<file path="config.mk">
export PLATFORM = ihp-sg13g2
export DESIGN_NAME = lfsr_rng_gen
export DESIGN_NICKNAME = d
export VERILOG_FILES = /design/src/rtl/lfsr_rng_pkg.sv /design/src/rtl/lfsr_rng_gen_lfsr_step.sv /design/src/rtl/lfsr_rng_gen.sv
export SDC_FILE = /design/constraint.sdc
export NUM_CORES = 1
export LEC_CHECK = 0
export BUFFER_PORTS_ARGS = -buffer_cell sg13g2_buf_4
export CORE_MARGIN = 20
export CORE_UTILIZATION = 48
export DETAILED_ROUTE_END_ITERATION = 8
export GPL_TIMING_DRIVEN = 0
export PLACE_DENSITY = 0.7
export SYNTH_ARGS = -nofsm -noshare
export SYNTH_HDL_FRONTEND = slang
export SYNTH_SLANG_ARGS = --single-unit
</file>
<file path="constraint.sdc">
create_clock -name clk -period 4 [get_ports clk]
set_clock_uncertainty 0.1 [all_clocks]
set_input_delay 1.2 -clock clk [delete_from_list [all_inputs] [get_ports clk]]
set_output_delay 1.2 -clock clk [all_outputs]
set_load 0.02 [all_outputs]
</file>
<file path="src/rtl/lfsr_rng_pkg.sv">
// Shared types and constants for the parametrised XNOR LFSR random-number generator.
package lfsr_rng_pkg;

  typedef enum logic {
    StIdle,
    StRun
  } state_e;

  localparam logic [63:0] DefaultTaps = 64'h0000_0000_8020_0003;
  localparam logic [63:0] DefaultSeed = 64'h0000_0000_97AF_C3D0;

  // Maximal-length tap masks in the {lfsr[W-2:0], fb} shift convention; 0 if not tabulated.
  function automatic logic [63:0] max_len_taps(input int unsigned width);
    logic [63:0] taps;
    case (width)
      8:       taps = 64'h0000_0000_0000_00B8;
      16:      taps = 64'h0000_0000_0000_D008;
      24:      taps = 64'h0000_0000_00E1_0000;
      32:      taps = 64'h0000_0000_8020_0003;
      64:      taps = 64'hD800_0000_0000_0000;
      default: taps = 64'h0;
    endcase
    return taps;
  endfunction

endpackage

</file>
<file path="src/rtl/lfsr_rng_gen_lfsr_step.sv">
// Combinational Fibonacci XNOR LFSR next-state function.
module lfsr_step
  import lfsr_rng_pkg::*;
#(
  parameter int unsigned      WIDTH = 32,
  parameter logic [WIDTH-1:0] TAPS  = WIDTH'(DefaultTaps)
) (
  input  logic [WIDTH-1:0] cur,
  output logic [WIDTH-1:0] nxt
);

  logic fb;

  assign fb  = ~^(cur & TAPS);
  assign nxt = {cur[WIDTH-2:0], fb};

endmodule

</file>
<file path="src/rtl/lfsr_rng_gen.sv">
// LFSR random-number generator with seed load, valid/ready output, period counter and
// lock-up recovery.
module lfsr_rng_gen
  import lfsr_rng_pkg::*;
#(
  parameter int unsigned WIDTH        = 32,
  parameter logic [63:0] TAPS         = DefaultTaps,
  parameter logic [63:0] SEED_DEFAULT = DefaultSeed
) (
  input  logic             clk,
  input  logic             rst,
  input  logic             req,
  input  logic             seed_valid,
  input  logic [WIDTH-1:0] seed,
  output logic             rnd_valid,
  input  logic             rnd_ready,
  output logic [WIDTH-1:0] rnd,
  output logic             busy,
  output logic             seed_err,
  output logic             lockup_err,
  output logic             period_wrap
);

  localparam logic [WIDTH-1:0] Taps    = TAPS[WIDTH-1:0];
  localparam logic [WIDTH-1:0] SeedDef = SEED_DEFAULT[WIDTH-1:0];
  // Last count value before the (2^WIDTH-1)th accepted word.
  localparam logic [WIDTH-1:0] CntLast = {{(WIDTH-1){1'b1}}, 1'b0};

  if (WIDTH < 3 || WIDTH > 64) begin : g_width_check
    $error("lfsr_rng_gen: WIDTH must be in 3..64");
  end

  state_e           state_q, state_d;
  logic [WIDTH-1:0] lfsr_q, lfsr_d, lfsr_nxt;
  logic [WIDTH-1:0] cnt_q, cnt_d;
  logic [WIDTH-1:0] rnd_q, rnd_d;
  logic             valid_q, valid_d;
  logic             busy_q, busy_d;
  logic             seed_err_q, seed_err_d;
  logic             lockup_q, lockup_d;
  logic             wrap_q, wrap_d;

  lfsr_step #(
    .WIDTH(WIDTH),
    .TAPS (Taps)
  ) u_step (
    .cur(lfsr_q),
    .nxt(lfsr_nxt)
  );

  always_comb begin
    state_d    = state_q;
    lfsr_d     = lfsr_q;
    cnt_d      = cnt_q;
    valid_d    = 1'b0;
    seed_err_d = 1'b0;
    lockup_d   = lockup_q;
    wrap_d     = 1'b0;
    unique case (state_q)
      StIdle: begin
        if (seed_valid) begin
          cnt_d = '0;
          if (seed == '1) begin
            lfsr_d     = SeedDef;
            seed_err_d = 1'b1;
          end else begin
            lfsr_d = seed;
          end
        end
        if (req) begin
          state_d = StRun;
          valid_d = 1'b1;
        end
      end
      StRun: begin
        if (lfsr_q == '1) begin
          // Recovery cycle: reload and present nothing until the next cycle.
          lockup_d = 1'b1;
          lfsr_d   = SeedDef;
        end else begin
          if (valid_q && rnd_ready) begin
            lfsr_d = lfsr_nxt;
            if (cnt_q == CntLast) begin
              cnt_d  = '0;
              wrap_d = 1'b1;
            end else begin
              cnt_d = cnt_q + WIDTH'(1);
            end
          end
          valid_d = req;
        end
        if (!req) begin
          state_d = StIdle;
        end
      end
      default: state_d = StIdle;
    endcase
    rnd_d  = valid_d ? lfsr_d : '0;
    busy_d = (state_d == StRun);
  end

  always_ff @(posedge clk or posedge rst) begin
    if (rst) begin
      state_q    <= StIdle;
      lfsr_q     <= SeedDef;
      cnt_q      <= '0;
      rnd_q      <= '0;
      valid_q    <= 1'b0;
      busy_q     <= 1'b0;
      seed_err_q <= 1'b0;
      lockup_q   <= 1'b0;
      wrap_q     <= 1'b0;
    end else begin
      state_q    <= state_d;
      lfsr_q     <= lfsr_d;
      cnt_q      <= cnt_d;
      rnd_q      <= rnd_d;
      valid_q    <= valid_d;
      busy_q     <= busy_d;
      seed_err_q <= seed_err_d;
      lockup_q   <= lockup_d;
      wrap_q     <= wrap_d;
    end
  end

  assign rnd_valid   = valid_q;
  assign rnd         = rnd_q;
  assign busy        = busy_q;
  assign seed_err    = seed_err_q;
  assign lockup_err  = lockup_q;
  assign period_wrap = wrap_q;

endmodule

</file>
==> out/results.tsv, run 1 <==
stage	metric	value	unit
setup_path	crit_chain	buf_4, nand2_1, nor2_2, nand3b_1, buf_8, buf_1, nor3_1, a21o_1	
grt	grt_max_degree	17	
routing	viasPerCell	6.52	
timing	finalHoldViolCount	0	
timing	worst_slack	1.61	ns
setup_path	arrival	2.51	ns
synth	synthTopCellsByArea	dfrbpq_1 (54%), o21ai_1 (5.2%), nor2_1 (4.4%)	
finish	final_common_cell	dfrbpq_1	
placement	dp_hpwl	15900	microns
floorplan	initial_utilization	50.2	%
setup_path	cp_max_fo	8	
clocking	clkTransAtPathRegs	0.04	ns
grt	antenna_found_initial	0	
synth	synth_top_area_share	54.1	%
routing	dr.pass1.iters	5	
routing	wl_metal4	772	microns
finish	design_area	0.0110	sq mm
timing	rsz0062_at_grt	no	
synth	synth_cell_types	32	
clocking	cts_buffer_depth	2	
synth	synth_cells	555	
floorplan	nWellTaps	0	
clocking	postCtsSetupRepairBufs	0	
floorplan	dieArea	0.0317	sq mm
timing	tightest_slew	0.333	ns
timing	slew_viol_final	0	
synth	yosysTopAreaCell	dfrbpq_1	
synth	syn_area	0.00915	sq mm
routing	top_layer_used	Metal5	
floorplan	die_h	178	microns
hold_path	hold_path.class	reg -> reg	
power_and_ir_drop	p_int	1.89	mW
floorplan	rows	35	
grt	overflow	0	
clocking	tritoncts	built	
timing	max_freq	0.419	GHz
timing	drv_fanout	1	
timing	setup_viol	0	
grt	grt_pass1_wl	31500	microns
finish	area_growth_syn_to_layout	20.1	%
routing	drtAntennaViolNets	0	
routing	wl_metal3	8920	microns
floorplan	io_pins	74	
routing	wl	20000	microns
power_and_ir_drop	combPwrFrac	11.4	%
power_and_ir_drop	power_density	213	mW/mm^2
floorplan	core	0.0182	sq mm
timing	fin_setup_tns	0	ns
timing	whs	0.186	ns
placement	gp_congestion	0.527	
synth	yosys_register_bits	101	
clocking	cts_root_buffer	buf_4	
finish	diodes	0	
placement	port_buffers	73	
finish	final_util	60.3	%
routing	dr.first_iter.drc_count	316	
setup_path	required	4.12	ns
synth	synth_area_per_cell	16.5	sq um
routing	drcViolationCount	0	
floorplan	die_x	178	microns
clocking	clock_sinks	101	
setup_path	cp-end-kind	flip-flop	
clocking	numCtsBuffers	17	
clocking	postCtsHoldBufs	0	
setup_path	cpPeakStageDelay	0.30	ns
run_status	run_status	finished, violations left	
clocking	insertion_delay	0.34	ns
routing	metal2Wirelength	10300	microns
setup_path	worstSetupPathType	in -> reg	
finish	final_cell_mix	dfrbpq_1 (101), buf_4 (81), buf_1 (64)	
routing	vias	4570	
synth	yosys_warnings	1	
grt	grt_pass1_vias	4650	
timing	slew_headroom	86.7	%
power_and_ir_drop	sequentialPowerShare	64.3	%
clocking	ctsResizeCount	0	
timing	finalCritPeriodShare	59.6	%
placement	post-place-ws	1.27	ns
run	drv_cap	0	
synth	ys_seq_area_share	54.1	%
power_and_ir_drop	switching_share	18.9	%
power_and_ir_drop	ir_drop	4.77	mV
synth	syn_nets	592	
setup_path	startpoint_type	primary input	
finish	layout.nets	729	
power_and_ir_drop	power.switching	0.442	mW
grt	gr-usage-all-layers	8.77	%
power_and_ir_drop	p_clk_share	24.3	%
power_and_ir_drop	p_leak	513	nW
run_status	violations	max-fanout violations	
routing	drt-wirelength-per-cell	28.5	microns
timing	fin_crit	2.39	ns
finish	layout-drive-gt1-share	16.7	%
clocking	cts_max_level	4	
placement	placed_area	0.0105	sq mm
setup_path	slowest_stage	nand3b_1	
Yosys cell counts, drive strengths merged:
cell type	n
mux2	3
nand2	42
nor2b	37
and3	3
nor3	36
nand4	25
dfrbpq	101
nand3b	2
inv	34
and4	3
a221oi	1
xnor2	3
nor2	57
a22oi	18
nand2b	6
o21ai	52
buf	37
nor4	9
a21o	13
and2	20
a21oi	41
or4	5
nand3	7
layer usage:
metal	vias up	global-route usage [%]
Metal5	-	0
Metal1	2269	-
Metal3	159	13.7
Metal4	2	0.173
Metal2	2140	22.2
final timing paths:
check	depth (start not counted)	startpoint	slack [ns]	to
max	8	rnd_ready	1.61	cnt_q[23]
max in group asynchronous	6	rst	1.90	rnd[0]
min	1	lockup_err	0.19	lockup_err
min in group asynchronous	4	rst	1.27	cnt_q[5]
min reg2reg	1	lockup_err	0.19	lockup_err
max reg2reg	10	lfsr_q[21]	1.81	rnd[26]
cell families after synthesis:
| logic type | count (synthesis) | share of synthesized area (%) |
|---|---|---|
| simple gates | 252 | 25.0 |
| xor+xnor | 3 | 0.476 |
| compound gates | 125 | 13.4 |
| flops | 101 | 54.1 |
| buf+inv | 71 | 6.52 |
| mux | 3 | 0.595 |
through the flow:
step	total power, mW	instances
6_report	2.34	701
5_1_grt	2.42	701
4_1_cts	2.35	701
3_5_place_dp	1.78	673
3_3_place_gp	1.78	628
2_1_floorplan	1.66	555
state kept, by name, indices dropped and copies added (netlist names):
signal / count
lfsr_q: 32
seed_err: 1
cnt_q: 32
busy: 1
rnd: 32
period_wrap: 1
lockup_err: 1
rnd_valid: 1
final cells by class:
type	instances	area [sq um]
Timing Repair Buffer	118	1390
Clock inverter	11	59.9
Clock buffer	17	392
Multi-Input combinational cell	383	3610
Buffer	37	412
Inverter	34	185
Fill cell	977	7240
Sequential cell	101	4950
power groups by stage:
stage | clock (mW) | combinational [mW] | sequential [mW]
after floorplan | 0 | 0.137 | 1.53
after global placement | 0 | 0.252 | 1.52
after detailed placement | 0 | 0.268 | 1.51
after CTS | 0.579 | 0.268 | 1.50
after global routing | 0.618 | 0.294 | 1.51
final | 0.569 | 0.267 | 1.50
critical path: cells and delay by family:
family / cells / cell delay (ns)
simple gates: 4 / 0.82
buf+inv: 3 / 0.39
compound gates: 1 / 0.10
No activity file was read; power rests on OpenSTA's default activity.
==> run 2, diff against run 1 <==
--- a/config.mk
+++ b/config.mk
@@ -5,12 +5,13 @@
 export SDC_FILE = /design/constraint.sdc
 export NUM_CORES = 1
 export LEC_CHECK = 0
+export ABC_AREA = 1
 export BUFFER_PORTS_ARGS = -buffer_cell sg13g2_buf_4
 export CORE_MARGIN = 20
 export CORE_UTILIZATION = 48
 export DETAILED_ROUTE_END_ITERATION = 8
 export GPL_TIMING_DRIVEN = 0
-export PLACE_DENSITY = 0.7
+export PLACE_DENSITY = 0.73
 export SYNTH_ARGS = -nofsm -noshare
 export SYNTH_HDL_FRONTEND = slang
 export SYNTH_SLANG_ARGS = --single-unit
==> constraint.sdc (replaced) <==
create_clock -name clk -period 2 [get_ports clk]
set_clock_uncertainty 0.1 [all_clocks]
set_input_delay 0.6 -clock clk [delete_from_list [all_inputs] [get_ports clk]]
set_output_delay 0.6 -clock clk [all_outputs]
set_load 0.02 [all_outputs]
==> out/results.tsv, run 2 <==
stage	metric	value	unit
run	drv_cap	0	
routing	vias	4653	
finish	final_cell_mix	nand2_1 (101), dfrbpq_1 (101), buf_4 (76)	
clocking	cts_root_buffer	buf_8	
finish	multi_input_area	0.00365	sq mm
hold_path	hold_start	cnt_q[19]	
placement	port_buffers	72	
floorplan	die_h	179	microns
synth	synth_cells	612	
floorplan	die_x	179	microns
placement	post-place-ws	-0.240	ns
power_and_ir_drop	totalPowerFinal	5.37	mW
run_status	violations	max-fanout violations	
synth	synth_area_per_cell	15.2	sq um
synth	synth_cell_types	28	
grt	overflow	0	
synth	synth_top_area_share	53.2	%
clocking	numCtsBuffers	17	
setup_path	startpoint_type	primary input	
placement	gp_congestion	0.540	
placement	dp_hpwl	15300	microns
clocking	clock_sinks	101	
grt	antenna_found_initial	0	
setup_path	required	2.08	ns
grt	grt_pass1_wl	30400	microns
timing	finalCritPeriodShare	94.5	%
finish	num-fill-cells	973	
routing	dr.first_iter.drc_count	309	
clocking	cts_buffer_depth	2	
grt	gr-usage-all-layers	8.41	%
routing	drcViolationCount	0	
synth	synthTopCellsByArea	dfrbpq_1 (53%), nand2_1 (8.0%), nor2_1 (5.7%)	
routing	viasPerCell	6.16	
timing	finalHoldViolCount	0	
floorplan	dieArea	0.0321	sq mm
run_status	run_status	finished, violations left	
floorplan	nWellTaps	0	
timing	slew_viol_final	0	
setup_path	cp_max_fo	8	
setup_path	cp_top_family	buffers and inverters	
timing	fin_setup_tns	0	ns
synth	yosysTopAreaCell	dfrbpq_1	
setup_path	slowest_stage	buf_1	
finish	area_growth_syn_to_layout	23.4	%
floorplan	rows	36	
finish	register_area	0.00495	sq mm
timing	worst_slack	0.110	ns
power_and_ir_drop	power_density	468	mW/mm^2
timing	rsz0062_at_grt	no	
synth	ys.flop_type	dfrbpq_1	
clocking	tritoncts	built	
setup_path	reg2reg_depth	12	
synth	syn_nets	649	
routing	dr.pass1.iters	4	
clocking	cts_max_level	4	
setup_path	worstSetupPathType	in -> reg	
hold_path	whs_path_depth	2	
timing	setup_viol	0	
timing	drv_fanout	1	
floorplan	initial_utilization	49.3	%
routing	drtAntennaViolNets	0	
hold_path	hold_path.class	reg -> reg	
setup_path	r2r_end	cnt_q[18]	
synth	yosys_register_bits	101	
setup_path	cpPeakStageDelay	0.19	ns
setup_path	timing.rr.start	cnt_q[24]	
setup_path	arrival	1.96	ns
finish	diodes	0	
finish	layout.nets	783	
floorplan	core	0.0189	sq mm
synth	synth.top_cells.by_count	nand2_1 (102), dfrbpq_1 (101), nor2_1 (73), inv_1 (61), o21ai_1 (48)	
floorplan	io_pins	74	
grt	grt_pass1_vias	4532	
synth	yosys_warnings	1	
synth	syn_area	0.00931	sq mm
clocking	insertion_delay	0.30	ns
setup_path	crit_cells	12	
grt	grt_max_degree	17	
power_and_ir_drop	ir_drop	9.40	mV
synth	yosysMostFrequentCell	nand2_1	
routing	drt-wirelength-per-cell	25.9	microns
setup_path	crit_buf_inv	6	
finish	final_util	60.9	%
setup_path	reg2reg_slack	0.21	ns
synth	ys_seq_area_share	53.2	%
timing	fin_crit	1.89	ns
finish	layout-drive-gt1-share	18.8	%
timing	max_freq	0.529	GHz
setup_path	cp-end-kind	flip-flop	
routing	wl	19600	microns
clocking	postCtsHoldBufs	0	
hold_path	whs_endpoint	cnt_q[19]	
timing	tightest_slew	0.315	ns
setup_path	crit_chain	buf_4, nand2_1, buf_2, nor2_2, nand2_2, nand2_2, buf_4, buf_1, buf_8, buf_2, nand3_1, nand2_1	
clocking	clkTransAtPathRegs	0.03	ns
power_and_ir_drop	p_leak	543	nW
timing	slew_headroom	87.4	%
run 2: worst max-delay path by stage:
| stage | startpoint | endpoint | slack (ns) |
|---|---|---|---|
| finish | rnd_ready | cnt_q[15] | 0.11 |
| global route | rnd_ready | cnt_q[15] | 0.004 |
| floorplan | rst | busy | 0.21 |
| detailed placement | rnd_ready | cnt_q[13] | -0.24 |
| CTS | lfsr_q[26] | rnd[21] | 0.03 |
| global placement | rst | rnd[21] | -0.17 |
run 2: metal layers:
metal,wire [microns],up-vias,track usage (%)
Metal1,-,2361,-
Metal2,10100,2105,21.9
Metal3,8410,187,12.6
Metal4,1050,0,0.185
Metal5,0,-,0
run 2: logic make-up (layout without fill, tap and decap cells):
| group | count (synthesis) | after routing | synth area share (%) |
|---|---|---|---|
| and+or+nand+nor | 289 | 289 | 25.9 |
| AOI/OAI and AO/OA | 116 | 116 | 11.9 |
| DFF | 101 | 101 | 53.2 |
| buffers and inverters | 98 | 241 | 7.72 |
| xor gates and xnor gates | 7 | 7 | 1.09 |
| muxes | 1 | 1 | 0.195 |
run 2: worst min-delay path, stage by stage (launching register included):
cell and delay [ns]:
dfrbpq_1 0.17, a21oi_1 0.04, nor2_1 0.04
run 2: through the flow:
stage	hold slack (ns)	instances	cell area, sq um
after global placement	0.176	684	10400
after floorplan	0.165	612	9310
after detailed placement	0.183	727	10700
after CTS	0.192	755	11500
after global routing	0.212	755	11500
final	0.187	755	11500
run 2: layout make-up:
cell class	instances	area share, %
flip-flops and latches	101	43.1
multi-input cells	413	31.7
clock buffers	17	6.52
clock inverters	11	0.521
inverters	70	3.57
repair buffers	115	11.9
plain buffers	28	2.70
run 2: repair_timing:
action,4_1_cts,5_1_grt
setup endpoints to repair,0,16
resized for setup,0,4
setup buffers,0,0
run 2: power breakdown:
part / internal (mW) / switching, mW
clock: 1.21 / 0.605
sequential: 2.94 / 0.0904
combinational: 0.234 / 0.293
total: 4.38 / 0.988
